[src/rtl/mem_access_stage.sv]
// MEM stage: req/ack data-memory access, byte-lane steering, load extend, MEM/WB register.
// Define MISALIGN_TRAP_EN to trap misaligned half/word accesses on the extra misalign_o output.
module mem_access_stage #(
   parameter int unsigned ACK_TIMEOUT = 16
) (
   input  logic        clk,
   input  logic        rst,
   input  logic        RegWrite_i,
   input  logic        RegData_i,
   input  logic        MemRead_i,
   input  logic        MemWrite_i,
   input  logic [5:0]  Op_i,
   input  logic [31:0] ALUResult_i,
   input  logic [31:0] Data_i,
   input  logic [4:0]  Rd_i,
   output logic        stall_o,
   output logic        mem_req,
   output logic        mem_we,
   output logic [31:0] mem_addr,
   output logic [3:0]  mem_be,
   output logic [31:0] mem_wdata,
   input  logic [31:0] mem_rdata,
   input  logic        mem_ack,
   output logic        RegWrite_o,
   output logic [31:0] WriteData_o,
   output logic [4:0]  Rd_o,
`ifdef MISALIGN_TRAP_EN
   output logic        misalign_o,
`endif
   output logic        bus_err_o
);

   localparam logic [5:0] OP_LB  = 6'h20;
   localparam logic [5:0] OP_LH  = 6'h21;
   localparam logic [5:0] OP_LW  = 6'h23;
   localparam logic [5:0] OP_LBU = 6'h24;
   localparam logic [5:0] OP_LHU = 6'h25;
   localparam logic [5:0] OP_SB  = 6'h28;
   localparam logic [5:0] OP_SH  = 6'h29;
   localparam logic [5:0] OP_SW  = 6'h2B;

   localparam int unsigned CW = (ACK_TIMEOUT > 1) ? $clog2(ACK_TIMEOUT) : 1;
   localparam logic [CW-1:0] CNT_MAX = CW'(ACK_TIMEOUT - 1);

   typedef enum logic {
      S_IDLE,
      S_WAIT
   } state_e;

   state_e        state_q, state_d;
   logic [CW-1:0] cnt_q, cnt_d;
   logic          req_q, req_d;
   logic          we_q, we_d;
   logic [29:0]   addr_q, addr_d;
   logic [1:0]    alo_q, alo_d;
   logic [3:0]    be_q, be_d;
   logic [31:0]   wdata_q, wdata_d;
   logic [5:0]    op_q, op_d;
   logic [4:0]    rd_q, rd_d;
   logic          rw_q, rw_d;
   logic          rsel_q, rsel_d;
   logic          rwo_q, rwo_d;
   logic [31:0]   wbo_q, wbo_d;
   logic [4:0]    rdo_q, rdo_d;
   logic          err_q, err_d;
`ifdef MISALIGN_TRAP_EN
   logic          mis_q, mis_d;
`endif

   logic          access;
   logic          is_load;
   logic          misal;
   logic          in_idle;
   logic          in_wait;
   logic          timeout;
   logic [3:0]    be_st;
   logic [31:0]   wd_st;
   logic [7:0]    byte_v;
   logic [15:0]   half_v;
   logic [31:0]   ld_fmt;

   assign access  = MemRead_i | MemWrite_i;
   assign is_load = MemRead_i;
   assign in_idle = (state_q == S_IDLE);
   assign in_wait = (state_q == S_WAIT);
   assign timeout = in_wait & ~mem_ack & (cnt_q == CNT_MAX);

`ifdef MISALIGN_TRAP_EN
   assign misal =
      (((Op_i == OP_LH) || (Op_i == OP_LHU) || (Op_i == OP_SH))
         && ALUResult_i[0])
      || (((Op_i == OP_LW) || (Op_i == OP_SW))
         && (ALUResult_i[1:0] != 2'b00));
   assign misalign_o = mis_q;
`else
   assign misal = 1'b0;
`endif

   assign stall_o = (in_idle & access & ~misal)
                  | (in_wait & ~mem_ack & ~timeout);

   assign mem_req     = req_q;
   assign mem_we      = we_q;
   assign mem_addr    = {addr_q, 2'b00};
   assign mem_be      = be_q;
   assign mem_wdata   = wdata_q;
   assign RegWrite_o  = rwo_q;
   assign WriteData_o = wbo_q;
   assign Rd_o        = rdo_q;
   assign bus_err_o   = err_q;

   // Loads always fetch the full word; sub-word stores steer into lanes.
   always_comb begin
      be_st = 4'b1111;
      wd_st = Data_i;
      if (!is_load) begin
         unique case (1'b1)
            Op_i == OP_SB: begin
               be_st = 4'b0001 << ALUResult_i[1:0];
               wd_st = {4{Data_i[7:0]}};
            end
            Op_i == OP_SH: begin
               be_st = ALUResult_i[1] ? 4'b1100 : 4'b0011;
               wd_st = {2{Data_i[15:0]}};
            end
            default: ;
         endcase
      end
   end

   always_comb begin
      unique case (alo_q)
         2'd0:    byte_v = mem_rdata[7:0];
         2'd1:    byte_v = mem_rdata[15:8];
         2'd2:    byte_v = mem_rdata[23:16];
         default: byte_v = mem_rdata[31:24];
      endcase
      half_v = alo_q[1] ? mem_rdata[31:16] : mem_rdata[15:0];
      ld_fmt = mem_rdata;
      unique case (1'b1)
         op_q == OP_LB:  ld_fmt = {{24{byte_v[7]}}, byte_v};
         op_q == OP_LBU: ld_fmt = {24'b0, byte_v};
         op_q == OP_LH:  ld_fmt = {{16{half_v[15]}}, half_v};
         op_q == OP_LHU: ld_fmt = {16'b0, half_v};
         default: ;
      endcase
   end

   always_ff @(posedge clk) begin
      if (!rst) begin
         state_q <= S_IDLE;
         cnt_q   <= '0;
         req_q   <= 1'b0;
         we_q    <= 1'b0;
         addr_q  <= '0;
         alo_q   <= '0;
         be_q    <= '0;
         wdata_q <= '0;
         op_q    <= '0;
         rd_q    <= '0;
         rw_q    <= 1'b0;
         rsel_q  <= 1'b0;
         rwo_q   <= 1'b0;
         wbo_q   <= '0;
         rdo_q   <= '0;
         err_q   <= 1'b0;
`ifdef MISALIGN_TRAP_EN
         mis_q   <= 1'b0;
`endif
      end else begin
         state_q <= state_d;
         cnt_q   <= cnt_d;
         req_q   <= req_d;
         we_q    <= we_d;
         addr_q  <= addr_d;
         alo_q   <= alo_d;
         be_q    <= be_d;
         wdata_q <= wdata_d;
         op_q    <= op_d;
         rd_q    <= rd_d;
         rw_q    <= rw_d;
         rsel_q  <= rsel_d;
         rwo_q   <= rwo_d;
         wbo_q   <= wbo_d;
         rdo_q   <= rdo_d;
         err_q   <= err_d;
`ifdef MISALIGN_TRAP_EN
         mis_q   <= mis_d;
`endif
      end
   end

   always_comb begin
      state_d = state_q;
      case (state_q)
         S_IDLE: if (access && !misal) state_d = S_WAIT;
         S_WAIT: if (mem_ack || timeout) state_d = S_IDLE;
         default: state_d = S_IDLE;
      endcase
   end

   always_comb begin
      cnt_d   = cnt_q;
      req_d   = req_q;
      we_d    = we_q;
      addr_d  = addr_q;
      alo_d   = alo_q;
      be_d    = be_q;
      wdata_d = wdata_q;
      op_d    = op_q;
      rd_d    = rd_q;
      rw_d    = rw_q;
      rsel_d  = rsel_q;
      rwo_d   = 1'b0;
      wbo_d   = wbo_q;
      rdo_d   = rdo_q;
      err_d   = 1'b0;
`ifdef MISALIGN_TRAP_EN
      mis_d   = 1'b0;
`endif
      case (state_q)
         S_IDLE: begin
            if (!access) begin
               rwo_d = RegWrite_i;
               wbo_d = ALUResult_i;
               rdo_d = Rd_i;
            end else if (misal) begin
`ifdef MISALIGN_TRAP_EN
               mis_d = 1'b1;
`endif
            end else begin
               req_d   = 1'b1;
               we_d    = ~is_load;
               addr_d  = ALUResult_i[31:2];
               alo_d   = ALUResult_i[1:0];
               be_d    = be_st;
               wdata_d = wd_st;
               op_d    = Op_i;
               rd_d    = Rd_i;
               rw_d    = RegWrite_i;
               rsel_d  = RegData_i;
               cnt_d   = '0;
            end
         end
         S_WAIT: begin
            if (mem_ack) begin
               req_d = 1'b0;
               cnt_d = '0;
               rwo_d = rw_q;
               wbo_d = rsel_q ? ld_fmt : {addr_q, alo_q};
               rdo_d = rd_q;
            end else if (timeout) begin
               req_d = 1'b0;
               cnt_d = '0;
               err_d = 1'b1;
            end else begin
               cnt_d = cnt_q + CW'(1);
            end
         end
         default: ;
      endcase
   end

endmodule

[config.mk]
export PLATFORM = ihp-sg13g2
export DESIGN_NAME = mem_access_stage
export DESIGN_NICKNAME = d
export VERILOG_FILES = /design/src/rtl/mem_access_stage.sv
export SDC_FILE = /design/constraint.sdc
export NUM_CORES = 1
export LEC_CHECK = 0
export BUFFER_PORTS_ARGS = -buffer_cell sg13g2_buf_2
export CAP_MARGIN = 10
export CORE_MARGIN = 22
export CORE_UTILIZATION = 45
export CTS_BUF_LIST = sg13g2_buf_16
export DETAILED_ROUTE_END_ITERATION = 7
export GPL_ROUTABILITY_DRIVEN = 0
export PLACE_DENSITY = 0.71
export SYNTH_ARGS = -nofsm -noshare
export SYNTH_HDL_FRONTEND = slang
export SYNTH_SLANG_ARGS = --single-unit
[constraint.sdc]
create_clock -name clk -period 1.68 [get_ports clk]
set_clock_uncertainty 0.2 [all_clocks]
set_input_delay 0.252 -clock clk [delete_from_list [all_inputs] [get_ports clk]]
set_output_delay 0.252 -clock clk [all_outputs]
set_load 0.05 [all_outputs]
[ihp-sg13g2_excerpts/config.mk]
# From ihp-sg13g2/config.mk (excerpt)
# A value set with ?= is a default, which the design's own settings replace.
export DONT_USE_CELLS += \
sg13g2_lgcp_1 \
sg13g2_sighold \
sg13g2_slgcp_1 \
sg13g2_dfrbp_2
export IO_PLACER_V ?= Metal2
export IO_PLACER_H ?= Metal3
export MIN_ROUTING_LAYER    ?= Metal2
export MAX_ROUTING_LAYER    ?= Metal5
[ihp-sg13g2_excerpts/tech.lef]
# From ihp-sg13g2/lef/sg13g2_tech.lef (excerpt)
LAYER Metal2
  TYPE ROUTING ;
  DIRECTION VERTICAL ;
  PITCH 0.48 ;
  WIDTH 0.20 ;
END Metal2
LAYER Metal3
  TYPE ROUTING ;
  DIRECTION HORIZONTAL ;
  PITCH 0.42 ;
  WIDTH 0.20 ;
END Metal3
LAYER Metal4
  TYPE ROUTING ;
  DIRECTION VERTICAL ;
  PITCH 0.48 ;
  WIDTH 0.20 ;
END Metal4
LAYER Metal5
  TYPE ROUTING ;
  DIRECTION HORIZONTAL ;
  PITCH 0.42 ;
  WIDTH 0.20 ;
END Metal5
# From ihp-sg13g2/lef/sg13g2_stdcell.lef (excerpt)
SITE CoreSite
  CLASS CORE ;
  SIZE 0.48 BY 3.78 ;
END CoreSite
[ihp-sg13g2_excerpts/setRC.tcl]
# From ihp-sg13g2/setRC.tcl (excerpt)
# kohm/um and pF/um, for estimates until the routed wires are extracted.
set_layer_rc -layer Metal2 -resistance 2.53519E-03 -capacitance 1.69121E-04
set_layer_rc -layer Metal3 -resistance 1.54329E-03 -capacitance 1.82832E-04
set_layer_rc -layer Metal4 -resistance 6.31424E-04 -capacitance 1.66454E-04
set_layer_rc -layer Metal5 -resistance 6.84051E-04 -capacitance 8.57431E-05
set_wire_rc -signal -resistance 2.07259E-03 -capacitance 1.73072E-04
set_wire_rc -clock -resistance 2.48603E-03 -capacitance 1.44812E-04
[ihp-sg13g2_excerpts/cells.lib]
/* Parts of the Liberty data used for synthesis and timing (excerpt, values as in the source). It
   holds, for a selection of cell families, the type with the most total area after synthesis of the
   first run. It also covers part of the worst setup path after layout of the first run. Some of
   that path's arcs have their delay table, with only the index points near the path's slews and
   loads. Of an arc's conditions, only those that set its delay on the path are kept. Further tables
   are examples, with their first few index points only. Other cells, attributes and tables are
   omitted. */
/* ihp-sg13g2/lib/sg13g2_stdcell_typ_1p20V_25C.lib */
library (sg13g2_stdcell_typ_1p20V_25C) {
  delay_model : table_lookup;
  capacitive_load_unit (1,pf);
  leakage_power_unit : "1pW";
  time_unit : "1ns";
  voltage_unit : "1V";
  input_threshold_pct_fall : 50;
  input_threshold_pct_rise : 50;
  nom_temperature : 25;
  nom_voltage : 1.2;
  output_threshold_pct_fall : 50;
  output_threshold_pct_rise : 50;
  slew_lower_threshold_pct_fall : 20;
  slew_lower_threshold_pct_rise : 20;
  slew_upper_threshold_pct_fall : 80;
  slew_upper_threshold_pct_rise : 80;
  operating_conditions (sg13g2_stdcell_typ_1p20V_25C) {
    process : 1;
    temperature : 25;
    voltage : 1.2;
  }
  lu_table_template (TIMING_DELAY_7x7ds1) {
    variable_1 : input_net_transition;
    variable_2 : total_output_net_capacitance;
  }
  power_lut_template (passive_POWER_7x1ds1) {
    variable_1 : input_transition_time;
  }
  cell (sg13g2_a21oi_1) {
    area : 9.072;
    cell_leakage_power : 114.477;
    pin (Y) {
      direction : "output";
      function : "!((A1*A2)+B1)";
      timing () {
        related_pin : "A2";
        timing_sense : negative_unate;
        timing_type : combinational;
        cell_fall (TIMING_DELAY_7x7ds1) {
          index_1 ("0.0186, 0.0966");
          index_2 ("0.001, 0.0234");
          values ( \
            "0.0437264, 0.138243", \
            "0.0725252, 0.175583" \
          );
        }
      }
      timing () {
        related_pin : "B1";
        timing_sense : negative_unate;
        timing_type : combinational;
        when : "(A1 * !A2)";
        cell_rise (TIMING_DELAY_7x7ds1) {
          index_1 ("0.0186, 0.0966, 0.174");
          index_2 ("0.001, 0.0234");
          values ( \
            "0.0442518, 0.177882", \
            "0.0714742, 0.213119", \
            "0.0880628, 0.246723" \
          );
        }
      }
    }
    pin (A1) {
      direction : "input";
      capacitance : 0.00301392;
    }
    pin (A2) {
      direction : "input";
      capacitance : 0.00304949;
    }
    pin (B1) {
      direction : "input";
      capacitance : 0.00287829;
    }
  }
  cell (sg13g2_buf_1) {
    area : 7.2576;
    cell_leakage_power : 110.317;
    pin (X) {
      direction : "output";
      function : "A";
      timing () {
        related_pin : "A";
        timing_sense : positive_unate;
        timing_type : combinational;
        cell_rise (TIMING_DELAY_7x7ds1) {
          index_1 ("0.0186, 0.0966, 0.174");
          index_2 ("0.001, 0.0234, 0.039");
          values ( \
            "0.0497009, 0.115315, 0.158891", \
            "0.0829743, 0.149228, 0.192875", \
            "0.103788, 0.170779, 0.214343" \
          );
        }
      }
    }
    pin (A) {
      direction : "input";
      capacitance : 0.00226339;
    }
  }
  cell (sg13g2_buf_2) {
    area : 9.072;
    pin (X) {
      direction : "output";
      function : "A";
      timing () {
        related_pin : "A";
        timing_sense : positive_unate;
        timing_type : combinational;
        cell_fall (TIMING_DELAY_7x7ds1) {
          index_1 ("0.0186, 0.0966, 0.174");
          index_2 ("0.001, 0.0468");
          values ( \
            "0.0610477, 0.122568", \
            "0.0973287, 0.160149", \
            "0.121182, 0.185907" \
          );
        }
      }
    }
    pin (A) {
      direction : "input";
      capacitance : 0.00261926;
    }
  }
  cell (sg13g2_buf_8) {
    area : 23.5872;
    pin (X) {
      direction : "output";
      function : "A";
      timing () {
        related_pin : "A";
        timing_sense : positive_unate;
        timing_type : combinational;
        cell_rise (TIMING_DELAY_7x7ds1) {
          index_1 ("0.174, 0.3294, 0.6408");
          index_2 ("0.001, 0.1872, 0.312");
          values ( \
            "0.118276, 0.194256, 0.23788", \
            "0.153844, 0.234287, 0.277558", \
            "0.202884, 0.292883, 0.335451" \
          );
        }
      }
    }
    pin (A) {
      direction : "input";
      capacitance : 0.00856578;
    }
  }
  cell (sg13g2_dfrbpq_1) {
    area : 48.9888;
    cell_leakage_power : 510.516;
    pin (Q) {
      direction : "output";
      function : "IQ";
    }
    pin (CLK) {
      direction : "input";
      capacitance : 0.00276968;
      internal_power () {
        rise_power (passive_POWER_7x1ds1) {
          index_1 ("0.0186, 0.0966, 0.174");
          values ( \
            "0.0110468, 0.0106605, 0.0106869" \
          );
        }
      }
    }
    pin (D) {
      direction : "input";
      capacitance : 0.00141962;
    }
    pin (RESET_B) {
      direction : "input";
      capacitance : 0.00508666;
    }
    ff (IQ,IQN) {
      clear : "RESET_B'";
      clocked_on : "CLK";
      next_state : "D";
    }
  }
  cell (sg13g2_nand2_1) {
    area : 7.2576;
    cell_leakage_power : 81.2456;
    pin (Y) {
      direction : "output";
      function : "!(A*B)";
    }
    pin (A) {
      direction : "input";
      capacitance : 0.00288593;
    }
    pin (B) {
      direction : "input";
      capacitance : 0.00297812;
    }
  }
  cell (sg13g2_nand2b_1) {
    area : 9.072;
    pin (Y) {
      direction : "output";
      function : "!(!A_N*B)";
      timing () {
        related_pin : "A_N";
        timing_sense : positive_unate;
        timing_type : combinational;
        cell_fall (TIMING_DELAY_7x7ds1) {
          index_1 ("0.0186, 0.0966, 0.174");
          index_2 ("0.001, 0.0234");
          values ( \
            "0.0626503, 0.158686", \
            "0.0948581, 0.191487", \
            "0.11484, 0.211766" \
          );
        }
      }
    }
    pin (A_N) {
      direction : "input";
      capacitance : 0.00224218;
    }
    pin (B) {
      direction : "input";
      capacitance : 0.00302537;
    }
  }
  cell (sg13g2_nor4_2) {
    area : 21.7728;
    pin (Y) {
      direction : "output";
      function : "!(A+B+C+D)";
      timing () {
        related_pin : "D";
        timing_sense : negative_unate;
        timing_type : combinational;
        cell_rise (TIMING_DELAY_7x7ds1) {
          index_1 ("0.0186, 0.0966, 0.174");
          index_2 ("0.001, 0.0468");
          values ( \
            "0.0622659, 0.339914", \
            "0.0865372, 0.365531", \
            "0.10441, 0.392836" \
          );
        }
      }
    }
    pin (A) {
      direction : "input";
      capacitance : 0.00575888;
    }
    pin (B) {
      direction : "input";
      capacitance : 0.00571716;
    }
    pin (C) {
      direction : "input";
      capacitance : 0.00567206;
    }
    pin (D) {
      direction : "input";
      capacitance : 0.00553397;
    }
  }
  cell (sg13g2_o21ai_1) {
    area : 9.072;
    cell_leakage_power : 126.64;
    pin (Y) {
      direction : "output";
      function : "!((A1+A2)*B1)";
    }
    pin (A1) {
      direction : "input";
      capacitance : 0.00337155;
    }
    pin (A2) {
      direction : "input";
      capacitance : 0.0033406;
    }
    pin (B1) {
      direction : "input";
      capacitance : 0.00320963;
    }
  }
}
; ---- Use of the excerpt's cells after synthesis of the first run
[synth_cells_by_type]
columns = cell_type, count, area_um2
row1 = dfrbpq_1, 127, 6221.6
row2 = o21ai_1, 126, 1143.1
row3 = nand2_1, 133, 965.3
row4 = a21oi_1, 104, 943.5
row5 = buf_1, 46, 333.8
row6 = buf_8, 7, 165.1
row7 = nand2b_1, 18, 163.3
row8 = buf_2, 17, 154.2
row9 = nor4_2, 1, 21.8
row10 = types not in the excerpt (29), 215, 2536.3
row11 = total, 794, 12648.0

; ---- Cell delays on the worst setup path of the routed design of the first run
; Loads are pin plus wire capacitance. Wire resistance can move a delay away from a plain table lookup.
[layout_path_start]
path_kind = input port to flip-flop
port_arrival_ns = 0.2520
[layout_arcs]
columns = cell_type, arc, edges, wire_delay_in_ns, input_slew_ns, fanout, output_load_pF, cell_delay_ns, out_arrival_ns
row1 = dlygate4sd3_1, A -> X, fall -> fall, 0.0000, 0.0001, 1, 0.0107, 0.3824, 0.6344
row2 = buf_2, A -> X, fall -> fall, 0.0002, 0.0595, 2, 0.0090, 0.0908, 0.7254
row3 = nand2b_1, A_N -> Y, fall -> fall, 0.0001, 0.0277, 2, 0.0183, 0.1403, 0.8658
row4 = nor4_2, D -> Y, fall -> rise, 0.0004, 0.1153, 1, 0.0155, 0.1801, 1.0462
row5 = buf_8, A -> X, rise -> rise, 0.0003, 0.1903, 8, 0.0398, 0.1378, 1.1843
row6 = buf_1, A -> X, rise -> rise, 0.0006, 0.0394, 8, 0.0339, 0.1535, 1.3384
row7 = nor2b_1, A -> Y, rise -> fall, 0.0002, 0.1436, 1, 0.0042, 0.0627, 1.4014
row8 = a21oi_1, B1 -> Y, fall -> rise, 0.0000, 0.0420, 1, 0.0051, 0.0774, 1.4788
row9 = a21oi_1, A2 -> Y, rise -> fall, 0.0000, 0.0740, 1, 0.0039, 0.0772, 1.5561
[layout_capture]
arrival_time_ns = 1.5562
t_required_ns = 1.6365
path_slack_ns = 0.0804

==> results.ini, run 1 <==
[status]
outcome=finished, violations left
violations=max-fanout violations

[layout]
antenna-diode-count=0
instances_no_fill=1300
syn_to_final_growth_pct=50.2
nFillCells=1320
drive_above_1_share_pct=23.5
final_nets=1415

[synth]
synth_top_area_share_pct=49.2
synth_area_um2=12600
synth.avg_cell_area_um2=15.9
yosys_register_bits=127
yosysWarnings=1
synth_top_cell_by_area=dfrbpq_1
synth-main-ff-cell=dfrbpq_1
synth_cells=794
ys_types=38
seq_area_frac_synth_pct=49.2
synth.top_cells.by_area=dfrbpq_1 49%, o21ai_1 9.0%, nand2_1 7.6%

[routing]
firstDrtPassIters=4
drt-vias-per-instance=5.82
drt_iter0_markers=423
num_vias=7564
drc=0
wirelength_mm=37.5
postRouteAntennaNets=0
wl_per_cell_um=28.9

[sta]
worst_pin_slew_ns=0.331
fin_ws_ns=0.0804
fin_crit_sh_pct=95.2
min_period_ns=1.60
fmax_mhz=625
rsz0062_at_grt=false
finalHoldViolCount=0
tns_ns=0
finalMaxSlewViolations=0
drv_fanout=1
slew_headroom_pct=86.8
setup_viol=0
hold_slack_ns=0.0164

[floorplan]
start_util_pct=45.4
dieWidth_um=212
taps=0
ios=224
core_area_um2=27900
rows=44
die_height_um=212
dieArea_um2=44800

[clock_tree]
cts_max_path_buffers=3
cts_setup_buffers=0
cts.sinks=127
cts_root_buf=buf_16
cts_max_level=5
cts_tree=built
clk_latency_ns=0.29
cts_buffers=49
cts.clk_slew.worst_paths_ns=0.02

[power_and_ir_drop]
p_per_area_nw_per_um2=608
ir_drop_v=0.0190
total_power_mw=11.6
power.leakage_nw=715

[place]
hpwl_mm=29.5
port_buffers=221
place_ws_ns=0.137
placedCellCount=1192

[worst_setup_path]
critPathArrivalTime_ns=1.56
rrSetupSlack_ns=0.18
end_kind=flip-flop
path_class=in -> reg
critPathBufInv=4
setup.worst_path.start_class=primary input
cp_common_cell=a21oi_1
path_max_fanout=8
worst_path_max_delay_cell=dlygate4sd3_1
max_stage_delay_ns=0.38
crit_chain=dlygate4sd3_1, buf_2, nand2b_1, nor4_2, buf_8, buf_1, nor2b_1, a21oi_1, a21oi_1
cp_top_family=buffers and inverters
cp.required_ns=1.64

[grt]
grt_pass1_vias=7719
grt_max_degree=17
grt_pass1_wl_mm=55.8
grt_overflow_total=0
grt_antenna_before_repair=0
track_usage_pct=11.1

[worst_hold_path]
hold_class=in -> reg

[flow_run]
drv_cap=0

report_power, final:
group          total, mW  switching, mW  internal, mW
registers           4.49          0.104          4.39
clock network       5.61           1.40          4.22
logic               1.45          0.946         0.506
total               11.6           2.45          9.11
tightest hold or removal path: cells and delay by family:
| family | cells | cell delay (ns) |
|---|---|---|
| buf+inv | 1 | 0.06 |
| compound gates | 2 | 0.15 |
timing repair:
action                                  CTS  global route
endpoints found under the setup margin    0             2
hold buffers                             58             0
gates resized for setup                   0             2
endpoints found under the hold margin    77             0
metal layers:
metal	track usage [%]	part of all wire (%)	wire, µm
Metal5	0	0	0
Metal4	0.339	3.9	1460
Metal3	17.7	46	17100
Metal2	27.5	51	19000
Yosys cell counts, types with 3 or more instances:
cell type and count:
mux4_1 4, and3_1 6, nand2b_1 18, nand2_1 133, buf_2 17, nand2_2 8
or2_1 5, nor2_1 24, dfrbpq_1 127, mux2_1 12, a21o_1 3, buf_1 46
a221oi_1 52, buf_4 5, a21oi_1 104, and2_1 15, inv_1 7, nor3_1 8
nand3_1 24, buf_8 7, nor2b_1 16, o21ai_1 126, a22oi_1 6
stage by stage:
step | cell area [µm²] | utilization (%)
after CTS | 19000 | 68.2
after floorplan | 13600 | -
final | 19000 | 68.2
after detailed placement | 15800 | 56.8
after global routing | 19000 | 68.2
after global placement | 15800 | 56.8
final timing paths:
check                      from         endpoint  cells after the start
setup reg to reg       alo_q[1]  WriteData_o[17]                      5
setup / recovery        Op_i[4]    mem_wdata[21]                      9
hold reg to reg   mem_wdata[14]    mem_wdata[14]                      2
hold / removal       Data_i[15]    mem_wdata[15]                      3
state kept, by name (all words and copies together), names as in the netlist, 4 cells and up:
signal       cells
Rd_o             5
WriteData_o     32
addr_q          30
cnt_q            4
mem_be           4
mem_wdata       32
op_q             6
rd_q             5
layout make-up:
type | count | area [µm²] | area share, %
clock buffers | 49 | 2220 | 11.7
clock inverters | 1 | 5.44 | 0.0286
inverters | 9 | 56.2 | 0.296
multi-input cells | 581 | 5630 | 29.6
flip-flops and latches | 127 | 6220 | 32.7
tie cells | 129 | 936 | 4.93
repair buffers | 404 | 3930 | 20.7
placed cells by master, fill, tap and decap left out, drive strengths merged:
cell type    synthesis  layout
a22oi                6       6
or3                  2       2
a21oi              106     106
mux4                 4       4
dfrbpq             127     127
dlygate4sd3          0      58
inv                  9      10
tiehi                1     127
nand2              141     141
and2                16      16
nor2                24      24
and3                 6       6
and4                 2       2
nor2b               17      17
nand2b              19      19
tielo                1       2
nand3               24      24
a221oi              52      52
a21o                 3       3
buf                 75     395
or2                  5       5
nand4                2       2
xor2                 2       2
nor3                 9       9
nor4                 3       3
mux2                12      12
o21ai              126     126
logic make-up after synthesis:
family	synth area share (%)
AOI/OAI and AO/OA	23.5
xor gates and xnor gates	0.230
buffers and inverters	6.18
DFF	49.2
muxes	2.93
other	0.115
and+or+nand+nor	17.8
(Power assumes the default switching activity.)
==> run 2: changes to the inputs <==
==> constraint.sdc (replaced) <==
create_clock -name clk -period 1.68 [get_ports clk]
set_clock_uncertainty 0.2 [all_clocks]
set_input_delay 0.168 -clock clk [delete_from_list [all_inputs] [get_ports clk]]
set_output_delay 0.168 -clock clk [all_outputs]
set_load 0.05 [all_outputs]
==> results.ini, run 2 (synthesized netlist as in run 1, its figures left out) <==
[status]
outcome=finished, violations left
violations=max-fanout violations

[routing]
wl_per_cell_um=28.8
wirelength_mm=38.3
firstDrtPassIters=5
drt-vias-per-instance=5.88
drc=0
num_vias=7818
postRouteAntennaNets=0
drt_iter0_markers=571

[layout]
syn_to_final_growth_pct=55.6
drive_above_1_share_pct=23.4
instances_no_fill=1330
fin_util_pct=70.6
final_nets=1445
antenna-diode-count=0
layout_commonest_cell=buf_2
mostFrequentLayoutCells=235 x buf_2, 133 x nand2_1, 127 x dfrbpq_1, 127 x tiehi, 126 x o21ai_1
stdcell_area_um2=19700

[worst_setup_path]
end_kind=primary output
cp.required_ns=1.31
setup.worst_path.start_class=primary input
path_max_fanout=5
critPathArrivalTime_ns=1.21
path_class=in -> out

[power_and_ir_drop]
power.leakage_nw=699
p_per_area_nw_per_um2=591
total_power_mw=11.6
ir_drop_v=0.00947

[sta]
drv_fanout=1
tns_ns=0
fin_ws_ns=0.0980
fin_crit_sh_pct=94.2
setup_viol=0
min_period_ns=1.58
worst_pin_slew_ns=0.313
finalHoldViolCount=0
fmax_mhz=632
hold_slack_ns=0.0308
finalMaxSlewViolations=0
slew_headroom_pct=87.5
rsz0062_at_grt=false

[clock_tree]
clk_latency_ns=0.28
cts_root_buf=buf_16
cts_max_level=5
cts_buffers=49
cts_setup_buffers=0
cts_tree=built
cts.clk_slew.worst_paths_ns=0.02
cts_max_path_buffers=3
cts.sinks=127

[grt]
track_usage_pct=11.3
grt_pass1_vias=7860
grt_max_degree=17
grt_antenna_before_repair=0
grt_overflow_total=0
grt_pass1_wl_mm=56.7

[floorplan]
die_height_um=212
rows=44
ios=224
dieArea_um2=44800
core_area_um2=27900
dieWidth_um=212
taps=0
start_util_pct=45.4

[worst_hold_path]
hold_class=in -> reg

[place]
place_ws_ns=0.141
placedCellCount=1180
port_buffers=221
place_area_um2=15800
hpwl_mm=28.9

[flow_run]
drv_cap=0

## run 2: path summary, 6_finish.rpt
check / from / end / slack, ns / cells past startpoint
setup / recovery: mem_ack / stall_o / 0.1 / 7
hold / removal: mem_rdata[14] / WriteData_o[14] / 0.03 / 4
setup reg to reg: op_q[5] / WriteData_o[13] / 0.14 / 6
hold reg to reg: mem_wdata[12] / mem_wdata[12] / 0.09 / 2
## run 2: cell type report
| cell class | instances | area, µm² |
|---|---|---|
| Fill cell | 1229 | 8180 |
| Sequential cell | 127 | 6220 |
| Multi-Input combinational cell | 581 | 5630 |
| Timing Repair Buffer | 434 | 4600 |
| Clock buffer | 49 | 2220 |
| Tie cell | 129 | 936 |
| Inverter | 9 | 56.2 |
| Clock inverter | 1 | 5.44 |
## run 2: timing repair
action / 4_1_cts / 5_1_grt
gates resized for setup: 0 / 2
hold buffers: 100 / 0
setup endpoints to repair: 0 / 2
hold endpoints to repair: 119 / 0
## run 2: routing by layer
metal   global-route usage [%]  wire length (µm)  part of all wire [%]  up-vias
Metal1                       -                 -                     -     3885
Metal2                    28.1             19200                    50     3626
Metal3                    17.7             17100                    45      305
Metal4                   0.488              2030                   5.3        2
Metal5                       0                 6                 0.016        -
## run 2: critical path: stages
cell and delay [ns]:
dlygate4sd3_1 0.36, buf_2 0.09, inv_1 0.10, nand2_1 0.13, a21oi_1 0.12, nand2b_1 0.11, buf_4 0.14
## run 2: power by group
part | switching, mW | internal (mW)
registers | 0.105 | 4.39
logic | 0.956 | 0.569
clock network | 1.39 | 4.22
==> run 3: changes to the inputs <==
- PLACE_DENSITY: 0.71 -> 0.72
==> results.ini, run 3 (synthesized netlist as in run 1, its figures left out) <==
[status]
outcome=finished, violations left
violations=max-fanout violations

[place]
placedCellCount=1182
hpwl_mm=29.3
place_ws_ns=0.162
port_buffers=221

[power_and_ir_drop]
total_power_mw=11.6
power.leakage_nw=687
ir_drop_v=0.0318
p_per_area_nw_per_um2=591

[grt]
grt_pass1_vias=7823
grt_antenna_before_repair=0
track_usage_pct=11.5
grt_overflow_total=0
grt_max_degree=17
grt_pass1_wl_mm=57.9

[floorplan]
ios=224
dieWidth_um=212
core_area_um2=27900
die_height_um=212
taps=0
start_util_pct=45.4
rows=44
dieArea_um2=44800

[routing]
drc=0
wirelength_mm=39.2
drt_iter0_markers=583
postRouteAntennaNets=0
num_vias=7890
firstDrtPassIters=5
drt-vias-per-instance=5.91
wl_per_cell_um=29.3

[layout]
instances_no_fill=1335
layout_commonest_cell=buf_2
nFillCells=1275
final_nets=1450
syn_to_final_growth_pct=55.5
mostFrequentLayoutCells=233 x buf_2, 132 x nand2_1, 127 x dfrbpq_1, 127 x tiehi, 126 x o21ai_1
antenna-diode-count=0
drive_above_1_share_pct=22.8

[clock_tree]
cts_tree=built
cts_buffers=49
cts_root_buf=buf_16
clk_latency_ns=0.29
cts.clk_slew.worst_paths_ns=0.02
cts.sinks=127
cts_max_path_buffers=3
cts_setup_buffers=0
cts_max_level=5

[sta]
hold_slack_ns=0.0570
worst_pin_slew_ns=0.372
finalHoldViolCount=0
fmax_mhz=615
fin_ws_ns=0.0540
finalMaxSlewViolations=0
fin_crit_sh_pct=96.8
slew_headroom_pct=85.2
setup_viol=0
drv_fanout=1
min_period_ns=1.63

[worst_setup_path]
setup.worst_path.start_class=primary input
path_max_fanout=8
cp.required_ns=1.61
path_class=in -> reg
critPathArrivalTime_ns=1.56
end_kind=flip-flop

[flow_run]
drv_cap=0

[worst_hold_path]
hold_class=in -> reg

-- run 3: path summary, 6_finish.rpt --
path,from,endpoint,slack [ns],depth (start not counted)
max,mem_ack,WriteData_o[24],0.05,9
min,mem_rdata[13],WriteData_o[13],0.06,5
max reg2reg,in_wait,WriteData_o[30],0.11,5
min reg2reg,mem_wdata[10],mem_wdata[10],0.08,2
-- run 3: area by class of cell --
type	count	area (µm²)	share of cell area, %
timing repair buffer	439	4590	23.3
tie	129	936	4.76
sequential	127	6220	31.6
inverter	9	56.2	0.286
multi-input combinational	581	5630	28.6
clock inverter	1	5.44	0.0277
clock buffer	49	2220	11.3
-- run 3: power breakdown --
| group | switching [mW] | internal (mW) |
|---|---|---|
| Sequential | 0.107 | 4.39 |
| Clock | 1.39 | 4.22 |
| Combinational | 0.963 | 0.559 |
-- run 3: critical path, cell delays in order --
cell and delay [ns]:
dlygate4sd3_1 0.38, buf_2 0.09, inv_1 0.10, nor2_1 0.08
nor2_1 0.10, buf_1 0.20, buf_1 0.21, a221oi_1 0.07
a221oi_1 0.15
-- run 3: metrics by stage --
step	util, %	setup TNS [ns]	cell area, µm²
floorplan	-	0	13600
CTS	70.4	0	19600
global placement	56.5	0	15700
finish	70.6	0	19700
global route	70.6	-0.0113	19700
detailed placement	56.5	0	15700
-- run 3: routing by layer --
layer | vias to the layer above | GRT usage (%) | routed length [µm]
Metal1 | 3909 | - | -
Metal2 | 3682 | 29.2 | 20200
Metal3 | 297 | 17.7 | 17000
Metal4 | 2 | 0.279 | 1900
Metal5 | - | 0 | 8
-- run 3: repair_timing --
| item | 4_1_cts | 5_1_grt |
|---|---|---|
| setup endpoints to repair | 0 | 2 |
| hold buffers | 101 | 2 |
| resized for setup | 0 | 3 |
| hold endpoints to repair | 120 | 2 |
